## config.mk

```make
export PLATFORM = ihp-sg13g2
export DESIGN_NAME = div_unit_flat
export DESIGN_NICKNAME = d
export VERILOG_FILES = /design/src/rtl/div_if.sv /design/src/rtl/div_unit.sv /design/src/flat_wrapper.sv
export SDC_FILE = /design/constraint.sdc
export NUM_CORES = 1
export LEC_CHECK = 0
export BUFFER_PORTS_ARGS = -buffer_cell sg13g2_buf_2
export CAP_MARGIN = 20
export CORE_UTILIZATION = 68
export CTS_BUF_LIST = sg13g2_buf_4
export DETAILED_ROUTE_END_ITERATION = 10
export PLACE_DENSITY = 0.95
export SYNTH_ARGS = -nofsm -noshare
export SYNTH_HDL_FRONTEND = slang
export SYNTH_SLANG_ARGS = --single-unit
export TNS_END_PERCENT = 1
```

## constraint.sdc

```tcl
create_clock -name clk_i -period 4.4 [get_ports clk_i]
set_input_delay 0 -clock clk_i [delete_from_list [all_inputs] [get_ports clk_i]]
set_output_delay 0 -clock clk_i [all_outputs]
set_load 0.05 [all_outputs]
```

## src/rtl/div_if.sv

```systemverilog
// Issue/complete bus between the execute-stage pipeline and the iterative divider.
// The master drives operands and control; the slave (div_unit) returns busy, valid and result.
interface div_if #(
    parameter int XLEN = 32
);
    logic            start_i;
    logic            flush_i;
    logic [1:0]      op_i;
    logic [XLEN-1:0] a_i;
    logic [XLEN-1:0] b_i;
    logic [4:0]      rd_i;
    logic            busy_o;
    logic            valid_o;
    logic [XLEN-1:0] result_o;
    logic [4:0]      rd_o;

    modport master (
        output start_i, flush_i, op_i, a_i, b_i, rd_i,
        input  busy_o, valid_o, result_o, rd_o
    );

    modport slave (
        input  start_i, flush_i, op_i, a_i, b_i, rd_i,
        output busy_o, valid_o, result_o, rd_o
    );
endinterface

```

## src/rtl/div_unit.sv

```systemverilog
// Iterative radix-2 restoring divider for RV32M DIV/DIVU/REM/REMU (IDLE -> CALC x32 -> FIN -> DONE).
// Optional macro DIV_EARLY_OUT_EN: finish at issue when |a| < |b|.
module div_unit #(
    parameter int XLEN  = 32,
    parameter int CNT_W = 5
) (
    input logic  clk_i,
    input logic  rst_i,
    div_if.slave bus
);
    typedef enum logic [1:0] {IDLE, CALC, FIN, DONE} state_t;

    state_t          state_q, state_d;
    logic [CNT_W-1:0] cnt_q, cnt_d;
    logic [XLEN-1:0] rem_q, rem_d;
    logic [XLEN-1:0] quo_q, quo_d;
    logic [XLEN-1:0] dvs_q, dvs_d;
    logic [XLEN-1:0] result_q, result_d;
    logic [1:0]      op_q, op_d;
    logic [4:0]      tag_q, tag_d;
    logic [4:0]      rd_q, rd_d;
    logic            sign_a_q, sign_a_d;
    logic            sign_b_q, sign_b_d;

    logic            idle_or_done;
    logic            issue;
    logic            in_signed;
    logic            in_rem;
    logic            a_neg;
    logic            b_neg;
    logic [XLEN-1:0] a_mag;
    logic [XLEN-1:0] b_mag;
    logic            b_zero;
    logic            ovf;
    logic [XLEN:0]   rem_sh;
    logic [XLEN:0]   trial;
    logic [XLEN-1:0] quo_fix;
    logic [XLEN-1:0] rem_fix;

    assign idle_or_done = (state_q == IDLE) || (state_q == DONE);
    assign issue        = idle_or_done && bus.start_i && !bus.flush_i;
    assign in_signed    = !bus.op_i[0];
    assign in_rem       = bus.op_i[1];
    assign a_neg        = in_signed && bus.a_i[XLEN-1];
    assign b_neg        = in_signed && bus.b_i[XLEN-1];
    assign a_mag        = a_neg ? -bus.a_i : bus.a_i;
    assign b_mag        = b_neg ? -bus.b_i : bus.b_i;
    assign b_zero       = (bus.b_i == '0);
    assign ovf          = in_signed && (bus.a_i == {1'b1, {(XLEN-1){1'b0}}}) && (bus.b_i == '1);

    // Partial remainder never exceeds the divisor, so one extra bit holds the shifted value.
    assign rem_sh  = {rem_q, quo_q[XLEN-1]};
    assign trial   = rem_sh - {1'b0, dvs_q};
    assign quo_fix = (!op_q[0] && (sign_a_q ^ sign_b_q)) ? -quo_q : quo_q;
    assign rem_fix = (!op_q[0] && sign_a_q) ? -rem_q : rem_q;

    // CALC/FIN stall unconditionally; IDLE/DONE stall only while a new issue is accepted.
    assign bus.busy_o   = (state_q == CALC) || (state_q == FIN) || (bus.start_i && !bus.flush_i);
    assign bus.valid_o  = (state_q == DONE);
    assign bus.result_o = result_q;
    assign bus.rd_o     = rd_q;

    always_comb begin
        // NOTE: every _d takes its _q value first so no path through the case leaves a latch.
        state_d  = state_q;
        cnt_d    = cnt_q;
        rem_d    = rem_q;
        quo_d    = quo_q;
        dvs_d    = dvs_q;
        result_d = result_q;
        op_d     = op_q;
        tag_d    = tag_q;
        rd_d     = rd_q;
        sign_a_d = sign_a_q;
        sign_b_d = sign_b_q;

        unique case (state_q)
            IDLE, DONE: begin
                state_d = IDLE;
                if (issue) begin
                    op_d     = bus.op_i;
                    tag_d    = bus.rd_i;
                    sign_a_d = a_neg;
                    sign_b_d = b_neg;
                    dvs_d    = b_mag;
                    if (b_zero) begin
                        result_d = in_rem ? bus.a_i : '1;
                        rd_d     = bus.rd_i;
                        state_d  = DONE;
                    end else if (ovf) begin
                        result_d = in_rem ? '0 : {1'b1, {(XLEN-1){1'b0}}};
                        rd_d     = bus.rd_i;
                        state_d  = DONE;
`ifdef DIV_EARLY_OUT_EN
                    end else if (a_mag < b_mag) begin
                        result_d = in_rem ? bus.a_i : '0;
                        rd_d     = bus.rd_i;
                        state_d  = DONE;
`endif
                    end else begin
                        rem_d   = '0;
                        quo_d   = a_mag;
                        cnt_d   = '0;
                        state_d = CALC;
                    end
                end
            end
            CALC: begin
                if (bus.flush_i) begin
                    state_d = IDLE;
                end else begin
                    if (!trial[XLEN]) begin
                        rem_d = trial[XLEN-1:0];
                        quo_d = {quo_q[XLEN-2:0], 1'b1};
                    end else begin
                        rem_d = rem_sh[XLEN-1:0];
                        quo_d = {quo_q[XLEN-2:0], 1'b0};
                    end
                    cnt_d = cnt_q + CNT_W'(1);
                    if (cnt_q == CNT_W'(XLEN-1)) state_d = FIN;
                end
            end
            FIN: begin
                if (bus.flush_i) begin
                    state_d = IDLE;
                end else begin
                    result_d = op_q[1] ? rem_fix : quo_fix;
                    rd_d     = tag_q;
                    state_d  = DONE;
                end
            end
            default: state_d = IDLE;
        endcase
    end

    // NOTE: all datapath registers are reset too, so a reset mid-operation leaves no stale result visible.
    always_ff @(posedge clk_i or posedge rst_i) begin
        if (rst_i) begin
            state_q  <= IDLE;
            cnt_q    <= '0;
            rem_q    <= '0;
            quo_q    <= '0;
            dvs_q    <= '0;
            result_q <= '0;
            op_q     <= '0;
            tag_q    <= '0;
            rd_q     <= '0;
            sign_a_q <= 1'b0;
            sign_b_q <= 1'b0;
        end else begin
            // NOTE: non-blocking updates so every flop samples the pre-edge values of the others.
            state_q  <= state_d;
            cnt_q    <= cnt_d;
            rem_q    <= rem_d;
            quo_q    <= quo_d;
            dvs_q    <= dvs_d;
            result_q <= result_d;
            op_q     <= op_d;
            tag_q    <= tag_d;
            rd_q     <= rd_d;
            sign_a_q <= sign_a_d;
            sign_b_q <= sign_b_d;
        end
    end
endmodule

```

## src/flat_wrapper.sv

```systemverilog
// flat-port wrapper written by rule: the top's interface ports become plain ports
module div_unit_flat 
#(
    parameter int XLEN  = 32,
    parameter int CNT_W = 5
)
  (clk_i, rst_i, bus_start_i, bus_flush_i, bus_op_i, bus_a_i, bus_b_i, bus_rd_i, bus_busy_o, bus_valid_o, bus_result_o, bus_rd_o);
  div_if #(.XLEN(XLEN)) bus_i ();
  input logic clk_i;
  input logic rst_i;
  input wire logic [$bits(bus_i.start_i)-1:0] bus_start_i;
  input wire logic [$bits(bus_i.flush_i)-1:0] bus_flush_i;
  input wire logic [$bits(bus_i.op_i)-1:0] bus_op_i;
  input wire logic [$bits(bus_i.a_i)-1:0] bus_a_i;
  input wire logic [$bits(bus_i.b_i)-1:0] bus_b_i;
  input wire logic [$bits(bus_i.rd_i)-1:0] bus_rd_i;
  output wire logic [$bits(bus_i.busy_o)-1:0] bus_busy_o;
  output wire logic [$bits(bus_i.valid_o)-1:0] bus_valid_o;
  output wire logic [$bits(bus_i.result_o)-1:0] bus_result_o;
  output wire logic [$bits(bus_i.rd_o)-1:0] bus_rd_o;
  assign bus_i.start_i = bus_start_i;
  assign bus_i.flush_i = bus_flush_i;
  assign bus_i.op_i = bus_op_i;
  assign bus_i.a_i = bus_a_i;
  assign bus_i.b_i = bus_b_i;
  assign bus_i.rd_i = bus_rd_i;
  assign bus_busy_o = bus_i.busy_o;
  assign bus_valid_o = bus_i.valid_o;
  assign bus_result_o = bus_i.result_o;
  assign bus_rd_o = bus_i.rd_o;
  div_unit #(.XLEN(XLEN), .CNT_W(CNT_W)) u_core (.clk_i(clk_i), .rst_i(rst_i), .bus(bus_i));
endmodule
```

== Yosys cells after proc, flatten, opt, wreduce, memory -nomap -nowiden ==
Cells that the tools add are included.

* Add/subtract/negate cells: 6
* Equality and inequality tests: 13
* Mux-type cells: 41
* Bitwise operators: 1
* Reductions and logical operators: 23

{| class="wikitable"
|+ Operator list
! kind !! count
|-
| two-way mux 32 bit || 20
|-
| one-hot mux 32 bit (2 select lines) || 3
|-
| negation 32 bit || 4
|-
| == test 32 bit, second input constant || 2
|-
| two-way mux 5 bit || 8
|-
| subtractor 33 x 32 -> 33 bit || 1
|-
| logical NOT 32 bit || 1
|-
| one-hot mux 5 bit (2 select lines) || 2
|-
| two-way mux 2 bit || 6
|-
| logical AND 1 bit || 9
|-
| != test 2 bit, second input constant || 4
|-
| one-hot mux 2 bit (3 select lines) || 1
|-
| adder 5 x 1 -> 5 bit, second input constant || 1
|-
| == test 5 bit, second input constant || 1
|-
| AND reduction 5 bit || 1
|-
| == test 2 bit, second input constant || 2
|-
| AND reduction 4 bit || 1
|-
| nonzero test 2 bit || 2
|-
| logical NOT 1 bit || 3
|-
| logical OR 1 bit || 3
|-
| != test 3 x 1 -> 1 bit, second input constant || 1
|-
| != test 3 bit, second input constant || 1
|-
| == test 2 x 1 -> 1 bit, second input constant || 1
|-
| logical NOT 2 bit || 1
|-
| 5 further kinds || 5
|}

* Flip-flop bits (word level): 149
* Logic and storage cells: 95

== Depth between registers and ports, before layout ==
Gate-level depths: netlist of run 1.

* Depth in word-level cells: 7
* Mapped depth: 18
* Gate-level depth less buffers: 11

== Least setup slack after synthesis of run 1 ==
No wires, ideal clock.

* Path kind: reg-to-reg
* Start point: register u_core.rem_q[0]
* End point: register u_core.result_q[30] (netlist: u_core.bus.result_o[30])
* Arrival: 2.140 ns
* Data required time: 4.273 ns
* Setup slack: 2.134 ns
* Stages on the path, launching flop included: 19
* Buffers on the path: 7
* Clock period less this slack: 2.266 ns
* Cell sequence: dfrbpq_1 buf_8 or3_1 buf_4 or4_1 buf_4 or4_1 buf_2 or3_1 buf_2 or3_1 buf_2 or4_1 buf_2 o21ai_1 xor2_1 a221oi_1 nand3_1 o21ai_1

* Cells in the longest elaborated chain, start to end: 5

{| class="wikitable"
|+ Ends and longest elaborated chain
! item !! RTL line !! source
|-
| start, declared || div_unit.sv:15 || <nowiki>logic [XLEN-1:0] rem_q, rem_d;</nowiki>
|-
| start signal, assigned || div_unit.sv:154 || <nowiki>rem_q <= rem_d;</nowiki>
|-
| negation 32 bit || div_unit.sv:55 || <nowiki>assign rem_fix = (!op_q[0] && sign_a_q) ? -rem_q : rem_q;</nowiki>
|-
| two-way mux 32 bit || div_unit.sv:55 ||
|-
| two-way mux 32 bit || div_unit.sv:127 || <nowiki>result_d = op_q[1] ? rem_fix : quo_fix;</nowiki>
|-
| two-way mux 32 bit || div_unit.sv:124 || <nowiki>if (bus.flush_i) begin</nowiki>
|-
| one-hot mux 32 bit (2 select lines) || div_unit.sv:77 || <nowiki>unique case (state_q)</nowiki>
|-
| end signal, assigned || div_unit.sv:157 || <nowiki>result_q <= result_d;</nowiki>
|-
| end, declared || div_unit.sv:18 || <nowiki>logic [XLEN-1:0] result_q, result_d;</nowiki>
|}

No other way between the ends. The select of a mux whose other input is x is not followed.
A chain may end at the register's enable or synchronous reset.

== Worst setup path after layout of run 1 ==
* Start point: input bus_b_i[0]
* End point: register u_core.quo_q[5]

* Cells in the longest elaborated chain, start to end: 4
* Elaborated cells on any way between the ends: 6
* Classes of those cells: eq/ne: 3; reduce/logical: 3

{| class="wikitable"
|+ Ends and longest elaborated chain
! item !! RTL line !! source
|-
| start, declared || flat_wrapper.sv:15 || <nowiki>input wire logic [$bits(bus_i.b_i)-1:0] bus_b_i;</nowiki>
|-
| == test 32 bit || div_unit.sv:49 || <nowiki>assign ovf = in_signed && (bus.a_i == {1'b1, {(XLEN-1){1'b0}}}) && (bus.b_i == '1);</nowiki>
|-
| logical AND 1 bit || div_unit.sv:49 ||
|-
| != test 2 bit (no source line) || - ||
|-
| AND reduction 5 bit (no source line) * || - ||
|-
| end signal, assigned || div_unit.sv:155 || <nowiki>quo_q <= quo_d;</nowiki>
|-
| end, declared || div_unit.sv:16 || <nowiki>logic [XLEN-1:0] quo_q, quo_d;</nowiki>
|}

Mark *: on every way between the ends. The rest lies on a longest branch, timed or not.

==> results by group, run 1 <==
Outcome
  – Status: finished, violations left
  – Failing checks: fanout limit

Detailed routing
  – Via-to-Cell Ratio: 6.89
  – Drt pass-1 iters: 5
  – WL final: 51200 um
  – Post-route ant nets: 0
  – Vias post-DR: 13449
  – DRC viols: 0
  – Post-DR wirelength/cell: about 26 um
  – Initial drt markers: approximately 1300

Power
  – Final Power: 4.06 mW
  – P_leak: 707 nW
  – PD cells: roughly 160 nW/um^2
  – Peak supply drop: 2450 uV

Cells and area
  – Diode count: 0
  – Area occupied by multi-input gates: 13000 sq um
  – Register area: 7300 sq um
  – FILL cells: between 1000 and 1500
  – Proportion of layout cells with a drive suffix above 1: slightly above 9%
  – Final #Nets: 2018
  – P&R area growth vs syn: 7.81%

Worst setup path
  – CP bufs+invs: 6
  – R2R cell count: 13
  – CP Class: input pin to flop
  – Crit path max fanout: 8
  – Number of cells on the critical path: 16
  – CP most frequent cell: buf_1
  – Cells along the critical path: dlygate4sd3_1 -> buf_2 -> nor4_2 -> nand4_1 -> nor4_2 -> nand4_1 -> nor2_1 -> nor4_1 -> o21ai_1 -> and2_1 -> buf_1 -> buf_1 -> buf_1 -> buf_1 -> nand2_1 -> o21ai_1
  – Worst stage delay on the critical path: 510 ps
  – WP data required: 4660 ps
  – Slowest CP cell: nand4_1
  – CP endpoint kind: flop
  – Critical path arrival: approximately 3300 ps
  – Crit start category: input pin
  – Crit path max-delay family: simple AND/OR/NAND/NOR gates

Hold path
  – Worst hold path stage count: 4
  – Worst hold path type: input pin to flop

Die
  – # Taps: 0
  – Die ar.: between 40000 and 50000 sq um
  – Initial Utilization: 69.5%
  – IO Count: around 110
  – Die Wd: about 220 um
  – Core ar.: 33500 sq um
  – Die Y: approximately 220 um
  – Num rows: 48

Place
  – Gp weighted congestion: roughly 0.53
  – Port bufs: 113
  – Dpl hpwl: between 30000 and 40000 um

STA
  – WHS: 217 ps
  – Hold Fails Final Rpt: 0
  – Max-fanout violation count: 1
  – Max Clock Skew: 14.6 ps
  – Final slew viol count: 0
  – Fmax: 0.330 GHz
  – Setup Total Neg Slack: 0 ps
  – Rel. slew slack: 79.4%
  – Min cycle time layout: slightly above 3000 ps
  – Fin crit share: 68.8%
  – Tightest Pin Transition: 517 ps
  – Unrepaired setup endpoints after global routing: no
  – # setup viols final: 0

Synth
  – Post-synth net total: 1862
  – Synth area leaders: dfrbpq_1 (31%), o21ai_1 (7.9%), nor2_1 (5.5%), xnor2_1 (5.4%), nand2_1 (5.3%)
  – Register area share after synthesis: 31.3%
  – Cell variety after synth: 35
  – Yosys top cell by area: dfrbpq_1
  – Synth warnings: 1
  – Cells after Synth: between 1500 and 2000
  – Synth cell count leaders: o21ai_1 (203), nor2_1 (177), nand2_1 (171)
  – Most frequent cell after synthesis: o21ai_1
  – Post-synth top area share: 31.3%
  – Top_reg_cell synth: dfrbpq_1
  – Post-Syn Area: 23300 sq um
  – Avg Synthesized Cell Area: between 10 and 15 sq um
  – Yosys reg bits: approximately 150

Clocking
  – # H-tree levels: 5
  – Clock transition at path regs: about 40 ps
  – Sink Count: around 150
  – Clock tree from TritonCTS: done
  – Clock tree root driver cell: buf_4
  – Clock latency on the worst-skew pair: 410 ps
  – Max Buffers Root-to-Sink: 3
  – Inserted Clock Buffers: 49
  – Post-cts sizing count: 0

Global routing
  – Total grt overflow: 0
  – Routing usage on Metal4: 1.15%
  – Global routing usage on Metal2: roughly a third
  – Total GRT Usage: between 10% and 20%
  – Antenna violations before repair: 0
  – Largest net degree at the start of global routing: 17
  – Global-route wire length before repair: ~81000 um
  – GR peak layer: Metal2
  – Via count of the first global-routing pass: 12346
  – Grt Metal3 use: 20.8%

Flow run
  – MaxCap Viol Count: 0
==> repair_timing <==
action                                 CTS  global route
setup buffers                            0             0
hold buffers                            98             0
endpoints found under the hold margin  118             0
==> per-layer routing <==
layer / share of wire, % / wire length, um
Metal2: 47 / 23800
Metal3: 42 / 21600
Metal4: 11 / 5560
Metal5: 0.24 / 124
==> cell usage in the layout, fill, tap and decap left out, types with 49 or more instances in the layout <==
cell           count
nand3_1           62
a21oi_1          136
inv_1             70
o21ai_1          203
nand2_1          171
buf_2            113
nor3_1            57
dlygate4sd3_1     98
dfrbpq_1         149
nor2_1           177
buf_4             49
nand2b_1          69
a22oi_1           53
xor2_1            60
xnor2_1           86
buf_1            151
==> registers in the layout, indices dropped and copies added (netlist names) <==
name	flops
u_core.op_q	2
u_core.sign_b_q	1
u_core.bus.result_o	32
u_core.dvs_q	32
u_core.bus.rd_o	5
u_core.sign_a_q	1
u_core.rem_q	32
u_core.state_q	2
u_core.quo_q	32
u_core.tag_q	5
u_core.cnt_q	5
==> metrics by stage <==
step	util, %	instances	instance area (sq um)	setup slack (ps)
floorplan	-	1787	23300	1650
global placement	67.8	1794	22700	1710
detailed placement	67.8	1794	22700	1520
CTS	74.9	1952	25100	1560
global route	74.9	1952	25100	1150
finish	74.9	1952	25100	1370
==> area by class of cell <==
class | count | share of cell area [%]
sequential | 149 | 29.1
clock inverter | 11 | 0.238
clock buffer | 49 | 2.83
multi-input combinational | 1322 | 51.8
timing repair buffer | 362 | 14.8
inverter | 59 | 1.28
==> worst paths after layout <==
path | start | endpoint | slack, ps
worst max-delay path | bus_b_i[0] | u_core.quo_q[5]$_DFFE_PP0P_ | 1370
worst min-delay path | bus_b_i[5] | u_core.dvs_q[5]$_DFFE_PP0P_ | 220
worst max register to register | u_core.rem_q[2]$_DFFE_PP0P_ | u_core.rem_q[7]$_DFFE_PP0P_ | 1470
worst min register to register | u_core.quo_q[11]$_DFFE_PP0P_ | u_core.quo_q[11]$_DFFE_PP0P_ | 280
max in group asynchronous | rst_i | u_core.rem_q[4]$_DFFE_PP0P_ | 2890
min in group asynchronous | rst_i | u_core.cnt_q[2]$_DFFE_PP0P_ | 330
==> where the power goes <==
part           switching, mW  internal, mW
registers              0.149          2.05
clock network          0.370         0.414
logic                  0.644         0.438
==> worst register-to-register path: stages (launching register included) <==
cell and delay, ps:
dfrbpq_1 270, nand2b_2 140, nand2_1 60, a221oi_1 320, or3_1 230, a21o_2 170
a21oi_2 90, a221oi_1 320, nand3b_1 160, nand4_1 380, buf_1 240, buf_1 190
o21ai_1 130, nand3_1 100
==> kinds of logic (layout without fill, tap and decap cells) <==
family	after synthesis	in the layout	synth area share [%]
compound gates	429	429	17.9
xor+xnor	146	146	9.10
buf+inv	316	481	12.9
flops	149	149	31.3
mux	17	17	1.32
simple gates	730	730	27.5
Power figures use the tool's default switching activity.
==> inputs of run 2 (changes only) <==
- CORE_UTILIZATION: 68 -> 63
- PLACE_DENSITY: 0.95 -> 0.91
- clock period: 4.4 -> 3 ns (I/O delays scaled with it)
==> run 2 against run 1 <==
Effect of this change: the flow still finishes with violations (fanout limit); sequential cell count is the same; first-iteration DRC count shrank 16%; sequential share of layout area grew 0.13 points; combinational power grew 43%; cell area shrank 0.44%; wire length shrank 3.9%; global-route usage shrank 1.4 points; worst setup slack lost 1100 ps; via count shrank 4.3%; clock power grew 47%.
==> results by group, run 2 (same netlist as run 1, synthesis figures left out) <==
Outcome
  – Status: finished, violations left
  – Failing checks: fanout limit

Die
  – Die Wd: 227 um (+3.3%)
  – Die ar.: 51600 sq um (+6.7%)
  – Initial Utilization: 64.2% (-5.3 points)
  – Num rows: 50 (+4.2%)
  – IO Count: 114 (unchanged)
  – # Taps: 0 (unchanged)
  – Die Y: 227 um (+3.3%)
  – Core ar.: 36300 sq um (+8.2%)

Worst setup path
  – Cells along the critical path: dlygate4sd3_1 -> buf_2 -> nor4_2 -> nand4_1 -> nor4_2 -> nand4_1 -> nor2_1 -> nor4_1 -> o21ai_1 -> and2_1 -> buf_1 -> buf_1 -> buf_1 -> nand2_1 -> o21ai_1
  – CP bufs+invs: 5 (-1)
  – Slowest CP cell: nor2_1
  – Worst stage delay on the critical path: 410 ps (-100 ps)
  – CP endpoint kind: flop
  – Crit path max-delay family: simple AND/OR/NAND/NOR gates
  – Crit path max fanout: 8 (unchanged)
  – WP data required: 3260 ps (-1400 ps)
  – CP most frequent cell: buf_1
  – Crit start category: input pin
  – CP Class: input pin to flop
  – Critical path arrival: 3000 ps (-290 ps)

Power
  – Peak supply drop: 4100 uV (+67%)
  – P_leak: 868 nW (+23%)
  – Final Power: 5.90 mW (+45%)
  – PD cells: 236 nW/um^2 (+46%)

Detailed routing
  – DRC viols: 0 (unchanged)
  – Initial drt markers: 1075 (-16%)
  – Post-DR wirelength/cell: 25.2 um (-3.8%)
  – Via-to-Cell Ratio: 6.60 (-4.2%)
  – Vias post-DR: 12871 (-4.3%)
  – Post-route ant nets: 0 (unchanged)
  – Drt pass-1 iters: 5 (unchanged)
  – WL final: 49100 um (-3.9%)

Place
  – Dpl hpwl: 38100 um (+0.52%)
  – Area after DPL: 22800 sq um (+0.38%)
  – Gp weighted congestion: 0.538 (+1.1%)
  – Port bufs: 113 (unchanged)

Clocking
  – CTS Hold Bufs: 86 (-12%)
  – Clock tree from TritonCTS: done
  – Clock tree root driver cell: buf_4
  – Inserted Clock Buffers: 49 (unchanged)
  – Postcts setup bufs: 0 (unchanged)
  – Post-cts sizing count: 0 (unchanged)
  – Clock latency on the worst-skew pair: 400 ps (about the same)
  – Max Buffers Root-to-Sink: 3 (unchanged)
  – # H-tree levels: 5 (unchanged)
  – Sink Count: 149 (unchanged)
  – Clock transition at path regs: 40 ps (about the same)

STA
  – Hold Fails Final Rpt: 0 (unchanged)
  – Rel. slew slack: 81.9% (+2.5 points)
  – Min cycle time layout: 2740 ps
  – Fmax: 0.365 GHz
  – Max-fanout violation count: 1 (unchanged)
  – Max Clock Skew: 12.6 ps (-2.00 ps)
  – Final slew viol count: 0 (unchanged)
  – Setup Total Neg Slack: 0 ps (unchanged)
  – WHS: 47.4 ps (-170 ps)
  – Fin crit share: 91.2%
  – Tightest Pin Transition: 454 ps (-63.8 ps)
  – Unrepaired setup endpoints after global routing: no
  – # setup viols final: 0 (unchanged)

Cells and area
  – Most frequent cells in the layout: o21ai_1 (203), nor2_1 (177), nand2_1 (171)
  – P&R area growth vs syn: 7.34%
  – Final #Nets: 2015 (-0.15%)
  – Diode count: 0 (unchanged)
  – Most common cell after layout, fill and taps aside: o21ai_1
  – Final Util: 68.9% (-6.0 points)
  – Fin area: 25000 sq um (-0.44%)
  – Proportion of layout cells with a drive suffix above 1: 9.54% (+0.27 points)

Global routing
  – Via count of the first global-routing pass: 12262 (-0.68%)
  – Antenna violations before repair: 0 (unchanged)
  – Global-route wire length before repair: 77700 um (-3.8%)
  – Total grt overflow: 0 (unchanged)
  – Largest net degree at the start of global routing: 17 (unchanged)
  – Total GRT Usage: 12.4% (-1.4 points)

Hold path
  – Worst hold path type: input pin to flop

Flow run
  – MaxCap Viol Count: 0 (unchanged)
==> run 2: cell count changes in the layout (fill, tap and decap cells not counted) <==
cell,before,now
buf_1,151,155
buf_2,113,116
buf_4,49,51
dlygate4sd3_1,98,86
==> run 2: report_power, final <==
part / switching, mW / internal, mW
Combinational: 0.917 / 0.624
Clock: 0.543 / 0.607
Sequential: 0.209 / 3.00
Total: 1.67 / 4.23
==> run 2: worst reg2reg max path, stage by stage, from the launching register on <==
cell and delay [ps]:
dfrbpq_1 250, nand2b_2 140, nand2_1 60, a221oi_1 330
or3_1 240, a21o_2 170, a21oi_2 90, a221oi_1 320
nand3b_1 160, nand4_1 260, buf_4 180, buf_1 160
o21ai_1 130, nand3_1 100
==> run 2: metrics by stage <==
| stage | instances | setup slack [ps] |
|---|---|---|
| after global placement | 1803 | 453 |
| after CTS | 1949 | 336 |
| final | 1949 | 264 |
| after floorplan | 1787 | 253 |
| after global routing | 1949 | 20.9 |
| after detailed placement | 1803 | 335 |
==> run 2: layer usage <==
| metal | wire, um | track usage, % |
|---|---|---|
| Metal5 | 103 | 0 |
| Metal4 | 3320 | 0.507 |
| Metal3 | 21700 | 19.9 |
| Metal2 | 24100 | 30.5 |
==> run 2: area by class of cell <==
| class | instances | area, sq um |
|---|---|---|
| sequential | 149 | 7300 |
| inverter | 59 | 321 |
| fill | 1736 | 11300 |
| clock buffer | 49 | 711 |
| timing repair buffer | 359 | 3610 |
| clock inverter | 11 | 59.9 |
| multi-input combinational | 1322 | 13000 |
==> run 2: worst paths after layout <==
path                                               from                                  end  slack [ps]  cells past startpoint
min reg2reg                u_core.dvs_q[20]$_DFFE_PP0P_         u_core.dvs_q[20]$_DFFE_PP0P_         290                      2
min in group asynchronous                         rst_i         u_core.rem_q[29]$_DFFE_PP0P_         320                      3
max                                          bus_b_i[1]         u_core.quo_q[25]$_DFFE_PP0P_         260                     15
max reg2reg                 u_core.rem_q[2]$_DFFE_PP0P_          u_core.rem_q[6]$_DFFE_PP0P_         280                     13
min                                         bus_op_i[1]  u_core.bus.result_o[18]$_DFFE_PP0P_          50                      4
max in group asynchronous                         rst_i          u_core.quo_q[5]$_DFFE_PP0P_        1770                      7
==> inputs of run 3 (changes only) <==
- ABC_AREA: default -> 1
- CORE_UTILIZATION: 63 -> 62
==> run 3 against run 2 <==
Effect of this change: the run ends with fanout limit, setup timing unresolved; combinational power grew to 4.0 times the previous value; sequential share of layout area is 0.82 points lower; maximum frequency shrank 22%; clock power about the same; non-clock buffer count increased by 155; synthesized area down 8.8%; count of clock-buffer cells in the layout unchanged; global-route usage up 1.6 points; worst setup slack got worse by 750 ps; die area shrank 6.2%; hold slack barely moved; critical path type is now flop to flop; critical endpoint is now u_core.bus.result_o[31]$_DFFE_PP0P_; highest routed layer unchanged.
==> results by group, run 3 <==
Cells and area
  – Most common cell after layout, fill and taps aside: buf_1
  – Layout Cells excl Fill: 2069 (+6.2%)
  – P&R area growth vs syn: 21.2%
  – Most frequent cells in the layout: buf_1 (273), a21oi_1 (179), nor2_1 (171)
  – Diode count: 0 (unchanged)
  – Final #Nets: 2135 (+6.0%)
  – Proportion of layout cells with a drive suffix above 1: 19.7% (+10 points)

Worst setup path
  – CP bufs+invs: 4 (-1)
  – WP data required: 3270 ps (about the same)
  – Slowest CP cell: dfrbpq_2
  – Reg2reg start: u_core.quo_q[1]$_DFFE_PP0P_
  – Flop2flop setup slack: -490 ps (-770 ps)
  – Worst Setup SP: u_core.quo_q[1]$_DFFE_PP0P_
  – CP endpoint: u_core.bus.result_o[31]$_DFFE_PP0P_
  – Crit start category: flop
  – Crit path max-delay family: simple AND/OR/NAND/NOR gates
  – CP most frequent cell: nor2_2
  – CP Class: flop to flop
  – Worst stage delay on the critical path: 200 ps (-210 ps)
  – CP endpoint kind: flop
  – Critical path arrival: 3760 ps (+760 ps)
  – R2R Path End: u_core.bus.result_o[31]$_DFFE_PP0P_
  – Crit path max fanout: 3 (-5)
  – Number of cells on the critical path: 34 (+19)
  – R2R cell count: 34 (+21)

Detailed routing
  – Top Metal Used: Metal5
  – Routed wl Metal4: 6520 um (+96%)
  – Initial drt markers: 1227 (+14%)
  – Metal2 Wirelength: 25500 um (+6.0%)
  – Metal3 WL post-DR: 22600 um (+4.2%)
  – Drt pass-1 iters: 5 (unchanged)
  – Via-to-Cell Ratio: 6.55 (-0.76%)
  – DRC viols: 0 (unchanged)
  – WL final: 54700 um (+11%)
  – Post-route ant nets: 0 (unchanged)
  – Post-DR wirelength/cell: 26.4 um (+4.8%)
  – Vias post-DR: 13560 (+5.4%)

Die
  – Die ar.: 48500 sq um (-6.2%)
  – # Taps: 0 (unchanged)
  – Num rows: 48 (-4.0%)
  – Die Wd: 220 um (-3.1%)
  – Initial Utilization: 63.4% (-0.81 points)
  – Core ar.: 33500 sq um (-7.6%)
  – IO Count: 114 (unchanged)
  – Die Y: 220 um (-3.1%)

Place
  – Gp weighted congestion: 0.527 (-2.0%)
  – Dpl hpwl: 37900 um (-0.49%)
  – Placed insts: 1898 (+5.3%)
  – Port bufs: 113 (unchanged)

Synth
  – Avg Synthesized Cell Area: 13.4 sq um (+2.5%)
  – Yosys reg bits: 149 (unchanged)
  – Yosys top cell by area: dfrbpq_1
  – Post-synth top area share: 34.4% (+3.0 points)
  – Most frequent cell after synthesis: a21oi_1
  – Post-synth net total: 1665 (-11%)
  – Synth cell count leaders: a21oi_1 (183), nor2_1 (177), nand2_1 (172)
  – Top_reg_cell synth: dfrbpq_1
  – Cell variety after synth: 36 (+2.9%)
  – Register area share after synthesis: 34.4% (+3.0 points)
  – Post-Syn Area: 21200 sq um (-8.8%)
  – Cells after Synth: 1590 (-11%)
  – Synth warnings: 1 (unchanged)
  – Synth area leaders: dfrbpq_1 (34%), a21oi_1 (7.8%), nor2_1 (6.0%), nand2_1 (5.9%), o21ai_1 (5.7%)

STA
  – Unrepaired setup endpoints after global routing: yes
  – Min cycle time layout: 3490 ps (+753 ps)
  – Max Clock Skew: 26.2 ps (+13.5 ps)
  – Post-route setup slack: -489 ps (-753 ps)
  – # setup viols final: 45 (+45)
  – Setup Total Neg Slack: -3770 ps (-3770 ps)
  – Hold Fails Final Rpt: 0 (unchanged)
  – Tightest Pin Transition: 375 ps (-78.4 ps)
  – Rel. slew slack: 85.0% (+3.1 points)
  – Max-fanout violation count: 1 (unchanged)
  – Fmax: 0.287 GHz (-22%)
  – Fin crit share: 116% (+25 points)
  – Final slew viol count: 0 (unchanged)

Clocking
  – Sink Count: 149 (unchanged)
  – # H-tree levels: 5 (unchanged)
  – Clock latency on the worst-skew pair: 410 ps (about the same)
  – Clock transition at path regs: 50 ps (about the same)
  – Clock tree root driver cell: buf_4
  – Max Buffers Root-to-Sink: 3 (unchanged)
  – Clock tree from TritonCTS: done
  – Inserted Clock Buffers: 49 (unchanged)

Power
  – P_leak: 709 nW (-18%)
  – Sw power: 4.91 mW (+190%)
  – Logic pwr share: 51.6% (+26 points)
  – PD cells: 465 nW/um^2 (+97%)
  – Clock power frac: 9.7% (-9.8 points)
  – Flop pwr share: 38.6% (-16 points)
  – Switching part of the total: 41.0% (+13 points)
  – Int Pwr: 7.06 mW (+67%)
  – Peak supply drop: 10700 uV (+160%)

Outcome
  – Status: finished, violations left
  – Failing checks: fanout limit, setup timing

Global routing
  – Antenna violations before repair: 0 (unchanged)
  – Total grt overflow: 0 (unchanged)
  – Global-route wire length before repair: 81300 um (+4.7%)
  – Total GRT Usage: 14.1% (+1.6 points)
  – Largest net degree at the start of global routing: 17 (unchanged)
  – Via count of the first global-routing pass: 12445 (+1.5%)

Hold path
  – Worst hold path type: input pin to flop

Flow run
  – MaxCap Viol Count: 0 (unchanged)
-- run 3: cell families after synthesis --
logic type	count (synthesis)	synth area share, %
AOI/OAI and AO/OA	418	19.9
xor gates and xnor gates	63	4.30
buffers and inverters	274	12.3
DFF	149	34.4
muxes	15	1.31
and+or+nand+nor	671	27.8
-- run 3: final cells by class --
| class | count | area [sq um] |
|---|---|---|
| Clock buffer | 49 | 711 |
| Clock inverter | 11 | 59.9 |
| Timing Repair Buffer | 514 | 5150 |
| Fill cell | 1286 | 7770 |
| Sequential cell | 149 | 7310 |
| Multi-Input combinational cell | 1167 | 11500 |
| Inverter | 179 | 1050 |
-- run 3: metrics by stage --
stage	instance area, sq um	util [%]	hold WS (ps)	power (mW)	worst slack, ps
6_report	25800	76.8	47.2	12.0	-489
5_1_grt	25800	76.8	26.3	12.6	-632
4_1_cts	25400	75.8	2.26	11.4	-125
3_5_place_dp	23200	69.2	194	10.1	-241
3_3_place_gp	23200	69.2	187	9.80	-40.2
2_1_floorplan	21300	-	111	8.81	39.5
-- run 3: power by group through the flow --
stage | combinational (mW) | clock, mW | sequential [mW]
floorplan | 4.11 | 0 | 4.70
global placement | 5.27 | 0 | 4.53
detailed placement | 5.52 | 0 | 4.57
CTS | 5.71 | 1.14 | 4.56
global route | 6.66 | 1.24 | 4.70
finish | 6.18 | 1.16 | 4.63
-- run 3: metal layers --
| metal | vias up | track usage, % |
|---|---|---|
| Metal1 | 6360 | - |
| Metal4 | 30 | 1.72 |
| Metal2 | 6176 | 35.1 |
| Metal3 | 994 | 21.1 |
| Metal5 | - | 0 |
-- run 3: how the worst min path moves through the flow --
| stage | startpoint | end | cells past startpoint |
|---|---|---|---|
| 4_1_cts | bus_a_i[3] | u_core.quo_q[3]$_DFFE_PP0P_ | 6 |
| 5_1_grt | bus_start_i | u_core.tag_q[4]$_DFFE_PP0P_ | 4 |
| 2_1_floorplan | bus_b_i[31] | u_core.dvs_q[31]$_DFFE_PP0P_ | 2 |
| 3_3_place_gp | bus_rd_i[3] | u_core.tag_q[3]$_DFFE_PP0P_ | 3 |
| 6_report | bus_start_i | u_core.tag_q[4]$_DFFE_PP0P_ | 4 |
| 3_5_place_dp | bus_rd_i[0] | u_core.tag_q[0]$_DFFE_PP0P_ | 3 |
-- run 3: worst reg2reg max path, delay by kind of cell (launching register included) --
family,cells,stage delay (ps)
buffers and inverters,4,200
flip-flops,1,200
AND/OR/NAND/NOR,25,2460
AO/OA/AOI/OAI,5,490
-- run 3: what timing repair did --
action                     4_1_cts  5_1_grt
pin swaps                        4       13
resized for setup               17       48
hold endpoints to repair       102        0
setup buffers                    5       24
setup endpoints to repair       37      108
hold buffers                    82        0
